## src/rtl/demux_1to4.sv

```systemverilog
// Registered 1:4 stream demultiplexer: din is steered by sel into one of four
// one-entry output registers with per-channel back-pressure. Optional per-channel
// drain counters on xfer_cnt are built only when DEMUX_CNT_EN is defined.
module demux_1to4 #(
  parameter int N = 8
) (
  input  logic         clk,
  input  logic         rst,
  input  logic         en,
  input  logic [1:0]   sel,
  input  logic [N-1:0] din,
  input  logic         din_valid,
  output logic         din_ready,
  output logic [N-1:0] y_a,
  output logic [N-1:0] y_b,
  output logic [N-1:0] y_c,
  output logic [N-1:0] y_d,
  output logic [3:0]   y_valid,
`ifdef DEMUX_CNT_EN
  output logic [31:0]  xfer_cnt,
`endif
  input  logic [3:0]   y_ready
);

  // Handshake: a transfer happens on a rising edge where valid and ready are
  // both 1; valid never waits on ready, and a held word stays stable until taken.
  logic [N-1:0] y_q [4];
  logic [3:0]   load;
  logic [3:0]   drain;
  logic         accept;

  // Only the selected channel's occupancy gates the input, so a stalled
  // channel never blocks traffic to the others.
  assign din_ready = en & (~y_valid[sel] | y_ready[sel]);
  assign accept    = din_valid & din_ready;

  always_comb begin
    load = 4'b0000;
    if (accept) load[sel] = 1'b1;
    drain = y_valid & y_ready;
  end

  always_ff @(posedge clk or posedge rst) begin
    if (rst) begin
      y_valid <= 4'b0000;
      for (int k = 0; k < 4; k++) y_q[k] <= '0;
    end else begin
      for (int k = 0; k < 4; k++) begin
        if (load[k]) begin
          y_q[k]     <= din;
          y_valid[k] <= 1'b1;
        end else if (drain[k]) begin
          y_valid[k] <= 1'b0;
        end
      end
    end
  end

  assign y_a = y_q[0];
  assign y_b = y_q[1];
  assign y_c = y_q[2];
  assign y_d = y_q[3];

`ifdef DEMUX_CNT_EN
  logic [7:0] cnt [4];

  // Counters wrap naturally at 8 bits.
  always_ff @(posedge clk or posedge rst) begin
    if (rst) begin
      for (int k = 0; k < 4; k++) cnt[k] <= 8'd0;
    end else begin
      for (int k = 0; k < 4; k++) begin
        if (drain[k]) cnt[k] <= cnt[k] + 8'd1;
      end
    end
  end

  assign xfer_cnt = {cnt[3], cnt[2], cnt[1], cnt[0]};
`endif

endmodule
```

## config.mk

```make
export PLATFORM = asap7
export DESIGN_NAME = demux_1to4
export DESIGN_NICKNAME = d
export VERILOG_FILES = /design/src/rtl/demux_1to4.sv
export SDC_FILE = /design/constraint.sdc
export NUM_CORES = 1
export LEC_CHECK = 0
export BUFFER_PORTS_ARGS = -buffer_cell BUFx2_ASAP7_75t_R
export CORE_UTILIZATION = 53
export CORNER = WC
export DETAILED_ROUTE_END_ITERATION = 10
export GPL_ROUTABILITY_DRIVEN = 0
export PLACE_DENSITY = 0.81
export SLEW_MARGIN = 20
export SYNTH_ARGS = -nofsm -noshare
export SYNTH_HDL_FRONTEND = slang
export SYNTH_SLANG_ARGS = --single-unit
```

## constraint.sdc

```tcl
# times in ps, capacitances in fF
create_clock -name clk -period 380 [get_ports clk]
set_input_delay 95 -clock clk [delete_from_list [all_inputs] [get_ports clk]]
set_output_delay 95 -clock clk [all_outputs]
set_load 2 [all_outputs]
```

==> results.py, run 1 <==
metrics = {
    "outcome": {
        "outcome": "finished with violations",
        "violations": "negative setup slack",
    },
    "power_and_ir_drop": {
        "seqPwrFrac_pct": 43.0,
        "comb_power_share_pct": 37.0,
        "leakagePower_uw": 0.302,
        "p_total_uw": 252,
        "switching_power_uw": 77.2,
        "p_sw_share_pct": 30.6,
        "p_int_uw": 175,
        "power.density_mw_per_mm2": 7510,
        "peakVddDrop_mv": 1.83,
        "p_clk_share_pct": 20.0,
    },
    "routing": {
        "antenna_left": 0,
        "m3_length_um": 239,
        "drt-vias-per-instance": 5.85,
        "wl_per_cell_um": 1.56,
        "m2_length_um": 163,
        "routed_wl_um": 507,
        "top_layer": "M5",
        "drc_errors": 0,
        "drtIter0Drc": 21,
        "dr_total_vias": 1897,
        "first_pass_iters": 3,
        "m4_length_um": 69,
    },
    "clocking": {
        "ctsHoldBuffers": 0,
        "cts-htree-levels": 2,
        "root_buffer": "BUFx2",
        "clockBufferDepth": 2,
        "clock_sinks": 36,
        "cts_buffers": 5,
        "cts_tree": "done",
        "clkLatencyLatePin_ps": 76,
        "cts.clk_slew.worst_paths_ps": 47,
    },
    "timing": {
        "relSlewSlack_pct": 67.7,
        "period_needed_ps": 441,
        "setup_ws_ps": -61.4,
        "maxSlewViolCount": 0,
        "clock.fmax_ghz": 2.27,
        "hold_viol": 0,
        "finalCritPeriodShare_pct": 116,
        "rsz0062_at_grt": "true",
        "setup_viol": 1,
        "worst_pin_slew_ps": 103,
        "skew_ps": 7.59,
    },
    "floorplanning": {
        "rows": 25,
        "die_h_um": 8.89,
        "start_util_pct": 54.3,
        "core_area_um2": 46.3,
        "die-area_um2": 79.0,
        "io_pins": 55,
        "die_x_um": 8.89,
    },
    "placed_design": {
        "dp_slack_ps": -8.74,
        "hpwl_um": 387,
        "port_buffers": 54,
    },
    "logic_synthesis": {
        "synth_cells": 169,
        "ys_warn_count": 1,
        "syn_avg_cell_area_um2": 0.149,
        "netlist_area_um2": 25.1,
        "synth_seq_area_share_pct": 54.3,
        "yosys_register_bits": 36,
        "synth_cell_types": 22,
    },
    "critical_path": {
        "crit_buf_inv": 1,
        "path_cells": "OR3x1, OA211x2, OA21x2, BUFx6f",
        "start_kind": "flop",
        "cp_max_fo": 2,
        "max_stage_delay_ps": 103,
        "critical_path_required_ps": 285,
        "path_class": "reg2out",
        "crit_slowest_cell": "DFFASRHQNx1",
        "r2r_slack_ps": 49,
        "worstPathArrival_ps": 346,
        "end_kind": "primary output",
        "cp_top_family": "flip-flops",
    },
    "global_routing": {
        "grt.overflow.total": 0,
        "grt_start_max_net_pins": 37,
        "grt_pass1_wl_um": 791,
        "grt_util_all_layers_pct": 8.10,
        "grt_pass1_vias": 1748,
    },
    "run": {
        "drv_cap": 0,
    },
    "cells_and_area": {
        "fin_nets": 292,
        "final_cell_mix": "BUFx2 (65), INVx1 (38), DFFASRHQNx1 (36), TIEHIx1 (36), OA21x2 (33)",
        "diodes": 0,
        "layout-drive-gt1-share_pct": 44.5,
        "area.growth.synth_to_final_pct": 33.5,
        "layout_commonest_cell": "BUFx2",
    },
    "hold_path": {
        "holdCritPathClass": "in2async",
    },
}
==> per-layer routing <==
metal	track usage, %	vias up
M6	0	0
M2	16.3	984
M1	-	737
M7	0	-
M3	15.9	136
M4	3.81	40
M5	3.88	0
==> sequential cells by signal (all words and copies together) (netlist names) <==
name,cells
y_b,8
y_a,8
y_c,8
y_valid,4
y_d,8
==> timing repair <==
item | CTS | global route
pin swaps | 2 | 2
setup endpoints to repair | 1 | 2
setup buffers | 1 | 1
gates resized for setup | 2 | 2
==> per-stage QoR <==
step / std cells / setup TNS, ps / util (%) / hold WS [ps] / instance area (um^2)
6_report: 324 / -61.4 / 72.5 / 21.8 / 33.6
5_1_grt: 324 / -71.1 / 72.5 / 14.3 / 33.6
4_1_cts: 323 / -69.8 / 71.8 / 27.8 / 33.3
3_5_place_dp: 315 / -8.74 / 70.0 / 106 / 32.4
3_3_place_gp: 315 / -7.59 / 70.0 / 105 / 32.4
2_1_floorplan: 204 / 0 / - / 87.1 / 26.7
==> cells by family after synthesis <==
logic type / count (synthesis) / share of synthesized area [%]
AO/OA/AOI/OAI: 54 / 21.3
buffers and inverters: 44 / 9.16
flip-flops: 36 / 54.3
other: 1 / 0.174
AND/OR/NAND/NOR: 34 / 15.1
==> power by group through the flow <==
stage	Clock [uW]	Combinational, uW	Sequential (uW)
6_report	50.4	93.2	108
5_1_grt	54.1	97.8	109
3_5_place_dp	0	92.2	111
3_3_place_gp	0	91.7	111
4_1_cts	50.7	93.1	109
2_1_floorplan	0	61.5	111
==> worst register-to-register path, stage delays in order, from the launching register on <==
cell and delay [ps]:
DFFASRHQNx1 103, BUFx3 41, OA211x2 72, NAND2x2 47
OA21x2 45
==> Yosys cell counts <==
cell type | instances | area, um^2
OR4x1 | 8 | 0.816
DFFASRHQNx1 | 36 | 13.6
OAI21x1 | 1 | 0.117
AND2x2 | 1 | 0.0875
OA211x2 | 4 | 0.467
AO21x1 | 16 | 1.40
NOR3x1 | 1 | 0.160
OR2x2 | 4 | 0.350
OA21x2 | 33 | 3.37
BUFx2 | 1 | 0.0729
NOR2x1 | 3 | 0.262
INVx1 | 39 | 1.71
BUFx6f | 3 | 0.437
BUFx3 | 1 | 0.0875
NAND2x1 | 2 | 0.175
OR5x1 | 8 | 0.933
NAND2x2 | 2 | 0.292
TIEHIx1 | 1 | 0.0437
AND4x1 | 1 | 0.102
OR3x1 | 2 | 0.175
AND2x4 | 1 | 0.146
NAND3x2 | 1 | 0.292
==> path summary, 6_finish.rpt <==
check	from	endpoint	cells after the start
setup / recovery	y_valid[0]	din_ready	4
hold / removal	rst	y_b[3]	2
setup reg to reg	y_valid[0]	y_a[4]	4
hold reg to reg	y_b[6]	y_b[6]	2
max in group asynchronous	rst	y_d[6]	4
min in group clk	y_ready[0]	y_valid[0]	2
==> final cells by class <==
type                            count  area (um^2)
Tie cell                           36         1.57
Fill cell                         251         12.7
Sequential cell                    36         13.6
Multi-Input combinational cell     88         9.14
Timing Repair Buffer               68         5.31
Clock buffer                        7        0.714
Inverter                           39         1.72
Tap cell                           50         1.46
Power figures use the tool's default switching activity.
==> inputs of run 2 (changes only) <==
- TNS_END_PERCENT: unset -> 10
==> run 2 against run 1 <==
  * Combinational power grew 0.6%
  * Global-route usage did not move
  * Non-clock buffer count grew 1
  * Wire length is 0.39% higher
  * Via count grew 2.5%
  * Clock skew is 0.28 ps higher
  * Clock-buffer cell count unchanged
  * Die area did not move
  * Total power up 0.17%
  * The flow still finishes with violations (negative setup slack)
  * Largest cell class unchanged
  * Setup slack worse by 0.082 ps
==> results.py, run 2 (synthesized netlist as in run 1, its figures left out) <==
metrics = {
    "outcome": {
        "outcome": "finished with violations",
        "violations": "negative setup slack",
    },
    "clocking": {
        "cts_tree": "done",
        "clockBufferDepth": 2,
        "cts.clk_slew.worst_paths_ps": 46,
        "clkLatencyLatePin_ps": 76,
        "cts-htree-levels": 2,
        "root_buffer": "BUFx2",
        "clock_sinks": 36,
        "ctsHoldBuffers": 0,
        "cts_buffers": 5,
    },
    "critical_path": {
        "r2r_slack_ps": 26,
        "crit_buf_inv": 1,
        "r2r_end": "y_a[4]",
        "path_class": "reg2out",
        "r2r-start": "y_valid[0]",
        "worstPathArrival_ps": 346,
        "rr_worst_depth": 5,
        "cp_top_family": "flip-flops",
        "cp_max_fo": 2,
        "end_kind": "primary output",
        "path_cells": "OR3x1, OA211x2, OA21x2, BUFx6f",
        "critical_path_required_ps": 285,
        "max_stage_delay_ps": 103,
        "start_kind": "flop",
        "crit_slowest_cell": "DFFASRHQNx1",
    },
    "placed_design": {
        "port_buffers": 54,
        "hpwl_um": 387,
        "dp_slack_ps": -8.74,
        "placed_cell_area_um2": 32.4,
    },
    "cells_and_area": {
        "layout_commonest_cell": "BUFx2",
        "diodes": 0,
        "fin_nets": 293,
        "area.growth.synth_to_final_pct": 34.4,
        "design_area_um2": 33.8,
        "fill_cells": 250,
        "layout-drive-gt1-share_pct": 45.1,
        "final_cell_mix": "BUFx2 (65), INVx1 (37), DFFASRHQNx1 (36), TIEHIx1 (36), OA21x2 (33)",
        "register_area_um2": 13.6,
        "multi_input_area_um2": 9.14,
    },
    "floorplanning": {
        "core_area_um2": 46.3,
        "start_util_pct": 54.3,
        "die_h_um": 8.89,
        "rows": 25,
        "die_x_um": 8.89,
        "die-area_um2": 79.0,
        "io_pins": 55,
    },
    "timing": {
        "worst_hold_slack_ps": 22.0,
        "tns_ps": -61.5,
        "finalCritPeriodShare_pct": 116,
        "setup_viol": 1,
        "worst_pin_slew_ps": 103,
        "relSlewSlack_pct": 67.9,
        "setup_ws_ps": -61.5,
        "skew_ps": 7.87,
        "maxSlewViolCount": 0,
        "rsz0062_at_grt": "true",
        "hold_viol": 0,
        "clock.fmax_ghz": 2.27,
        "period_needed_ps": 441,
    },
    "routing": {
        "wl_per_cell_um": 1.57,
        "drc_errors": 0,
        "m2_length_um": 164,
        "m4_length_um": 69,
        "drt-vias-per-instance": 5.98,
        "first_pass_iters": 3,
        "routed_wl_um": 509,
        "m3_length_um": 238,
        "dr_total_vias": 1944,
        "drtIter0Drc": 24,
        "antenna_left": 0,
    },
    "run": {
        "drv_cap": 0,
    },
    "hold_path": {
        "holdCritPathClass": "in2async",
    },
    "global_routing": {
        "grt_start_max_net_pins": 37,
        "grt_pass1_vias": 1748,
        "grt_util_all_layers_pct": 8.10,
        "grt.overflow.total": 0,
        "grt_pass1_wl_um": 791,
    },
    "power_and_ir_drop": {
        "peakVddDrop_mv": 1.83,
        "power.density_mw_per_mm2": 7470,
        "leakagePower_uw": 0.309,
    },
}
-- run 2: cell types whose count changed in the layout (fill, tap and decap cells not counted), sizes merged --
| cell | delta |
|---|---|
| BUF | +1 |
-- run 2: per-stage QoR --
stage	util (%)	total power (uW)	instances
2_1_floorplan	-	172	204
3_3_place_gp	70.0	202	315
3_5_place_dp	70.0	203	315
4_1_cts	71.8	252	323
5_1_grt	73.0	262	325
6_report	73.0	253	325
-- run 2: repair_timing --
action                                  4_1_cts  5_1_grt
pin swaps                                     2        2
endpoints found under the setup margin        1        2
gates resized for setup                       2        7
hold endpoints to repair                      0        0
setup buffers                                 1        0
-- run 2: worst max-delay path by stage --
stage / start / cells past startpoint / endpoint
finish: y_valid[0] / 4 / din_ready
global route: y_valid[0] / 4 / din_ready
CTS: y_valid[0] / 4 / din_ready
detailed placement: y_ready[0] / 5 / din_ready
global placement: y_ready[0] / 5 / din_ready
floorplan: sel[0] / 4 / din_ready
-- run 2: area by class of cell --
type                       count  area share [%]
sequential                    36            40.4
timing repair buffer          69            16.3
multi-input combinational     88            27.1
clock buffer                   7            2.11
tap                           50            4.32
inverter                      39            5.14
tie                           36            4.66
-- run 2: worst register-to-register path, stage delays in order, from the launching register on --
cell	delay, ps
DFFASRHQNx1	103
BUFx3	38
BUFx6f	27
OA211x2	71
NAND2x2	48
OA21x2	45
-- run 2: where the power goes --
part           internal, uW  leakage [uW]  switching, uW
clock                  24.3        0.0113           25.9
sequential              103        0.0920           5.15
combinational          47.6         0.206           46.0
-- run 2: routing by layer --
metal / global-route usage [%] / vias to the layer above / share of wire [%]
M4: 3.81 / 39 / 14
M3: 15.9 / 139 / 47
M1: - / 739 / -
M2: 16.3 / 1027 / 32
M7: 0 / - / 0
M6: 0 / 0 / 0
M5: 3.88 / 0 / 7.1
==> inputs of run 3 (changes only) <==
- PLACE_DENSITY: 0.81 -> unset
- PLACE_DENSITY_LB_ADDON: unset -> 0.1
==> run 3 against run 2 <==
  * The flow still finishes with violations (negative setup slack)
  * Cell count did not move
  * Total power fell by 0.47%
  * Sequential share of layout area rose by 0.51 points
  * Clock skew fell by 2.1 ps
  * Utilization fell by 0.91 points
  * Non-clock buffer count did not move
  * Largest power group unchanged
  * Highest routed layer unchanged
==> results.py, run 3 (synthesized netlist as in run 1, its figures left out) <==
metrics = {
    "outcome": {
        "outcome": "finished with violations",
        "violations": "negative setup slack",
    },
    "clocking": {
        "ctsHoldBuffers": 0,
        "cts.clk_slew.worst_paths_ps": 47,
        "cts-htree-levels": 2,
        "root_buffer": "BUFx2",
        "clock_sinks": 36,
        "cts_tree": "done",
        "cts_buffers": 5,
        "clockBufferDepth": 2,
        "clkLatencyLatePin_ps": 75,
    },
    "timing": {
        "rsz0062_at_grt": "true",
        "relSlewSlack_pct": 26.7,
        "clock.fmax_ghz": 2.26,
        "tns_ps": -97.8,
        "finalCritPeriodShare_pct": 116,
        "hold_viol": 0,
        "worst_pin_slew_ps": 234,
        "maxSlewViolCount": 0,
        "setup_ws_ps": -61.6,
        "setup_viol": 2,
        "period_needed_ps": 442,
        "skew_ps": 5.78,
    },
    "global_routing": {
        "grt_pass1_wl_um": 848,
        "grt_util_all_layers_pct": 8.79,
        "grt.overflow.total": 0,
        "grt_start_max_net_pins": 37,
        "grt_pass1_vias": 1879,
    },
    "cells_and_area": {
        "area.growth.synth_to_final_pct": 32.7,
        "layout-drive-gt1-share_pct": 44.7,
        "diodes": 0,
        "final_cell_mix": "BUFx2 (73), INVx1 (38), DFFASRHQNx1 (36), TIEHIx1 (36), OA21x2 (33)",
        "final_util_pct": 72.1,
        "fin_nets": 293,
        "layout_commonest_cell": "BUFx2",
    },
    "critical_path": {
        "cp_max_fo": 2,
        "rr_worst_depth": 7,
        "start_kind": "flop",
        "r2r_slack_ps": 12,
        "r2r-start": "y_valid[0]",
        "end_kind": "primary output",
        "worstPathArrival_ps": 347,
        "critical_path_required_ps": 285,
        "r2r_end": "y_a[7]",
        "path_class": "reg2out",
    },
    "floorplanning": {
        "die-area_um2": 79.0,
        "die_h_um": 8.89,
        "io_pins": 55,
        "core_area_um2": 46.3,
        "start_util_pct": 54.3,
        "rows": 25,
        "die_x_um": 8.89,
    },
    "routing": {
        "m4_length_um": 60,
        "drc_errors": 0,
        "drt-vias-per-instance": 5.93,
        "wl_per_cell_um": 1.58,
        "drtIter0Drc": 22,
        "routed_wl_um": 514,
        "m2_length_um": 172,
        "first_pass_iters": 4,
        "antenna_left": 0,
        "dr_total_vias": 1926,
        "m3_length_um": 247,
    },
    "power_and_ir_drop": {
        "power.density_mw_per_mm2": 7530,
        "p_total_uw": 251,
        "comb_power_share_pct": 36.7,
        "seqPwrFrac_pct": 43.2,
        "leakagePower_uw": 0.294,
        "peakVddDrop_mv": 1.84,
        "p_int_uw": 174,
        "p_clk_share_pct": 20.1,
        "switching_power_uw": 76.9,
        "p_sw_share_pct": 30.6,
    },
    "run": {
        "drv_cap": 0,
    },
    "hold_path": {
        "holdCritPathClass": "in2reg",
        "min_to": "y_valid[3]",
        "min_from": "y_ready[3]",
        "holdPathStages": 3,
    },
    "placed_design": {
        "dp_slack_ps": -13.5,
        "hpwl_um": 392,
        "port_buffers": 54,
    },
}
[run 3: cell types whose count changed in the layout (fill, tap and decap cells not counted)]
cell / delta
BUFx10: -1
BUFx6f: -3
BUFx3: -4
INVx1: +1
INVx2: -1
BUFx2: +8
[run 3: power by group through the flow]
stage	clock (uW)	combinational (uW)	sequential, uW
after floorplan	0	61.5	111
after global placement	0	91.3	111
after detailed placement	0	92.1	111
after CTS	51.1	93.1	109
after global routing	53.5	97.6	109
final	50.4	92.3	109
[run 3: area by class of cell]
cell class | count | area, um^2
timing repair buffer | 69 | 5.10
inverter | 39 | 1.72
clock buffer | 7 | 0.714
tap | 50 | 1.46
fill | 262 | 12.9
sequential | 36 | 13.6
multi-input combinational | 88 | 9.14
tie | 36 | 1.57
[run 3: worst max path at each step]
stage,startpoint,depth (start not counted),to
final,y_valid[0],4,din_ready
after global routing,y_valid[0],4,din_ready
after CTS,y_valid[0],4,din_ready
after detailed placement,sel[0],5,din_ready
after global placement,sel[0],5,din_ready
after floorplan,sel[0],4,din_ready
[run 3: routing by layer]
metal / vias up / share of wire [%] / track usage [%]
M1: 739 / - / -
M2: 1013 / 33 / 18.3
M3: 134 / 48 / 17.5
M4: 40 / 12 / 3.49
M5: 0 / 6.4 / 3.99
M6: 0 / 0 / 0
M7: - / 0 / 0
[run 3: repair_timing]
| action | in CTS | in global routing |
|---|---|---|
| setup endpoints to repair | 1 | 2 |
| gates resized for setup | 2 | 0 |
| setup buffers | 2 | 1 |
| pin swaps | 2 | 1 |
[run 3: critical path, cell delays in order, from the launching register on]
cell and delay, ps:
DFFASRHQNx1 103, OR3x1 48, OA211x2 53, OA21x2 40
BUFx6f 27
[run 3: through the flow]
| stage | hold WS [ps] | cell area [um^2] | cells |
|---|---|---|---|
| 2_1_floorplan | 87.1 | 26.7 | 204 |
| 3_3_place_gp | 105 | 32.4 | 315 |
| 3_5_place_dp | 106 | 32.4 | 315 |
| 4_1_cts | 48.1 | 33.3 | 324 |
| 5_1_grt | 42.9 | 33.4 | 325 |
| 6_report | 49.9 | 33.4 | 325 |
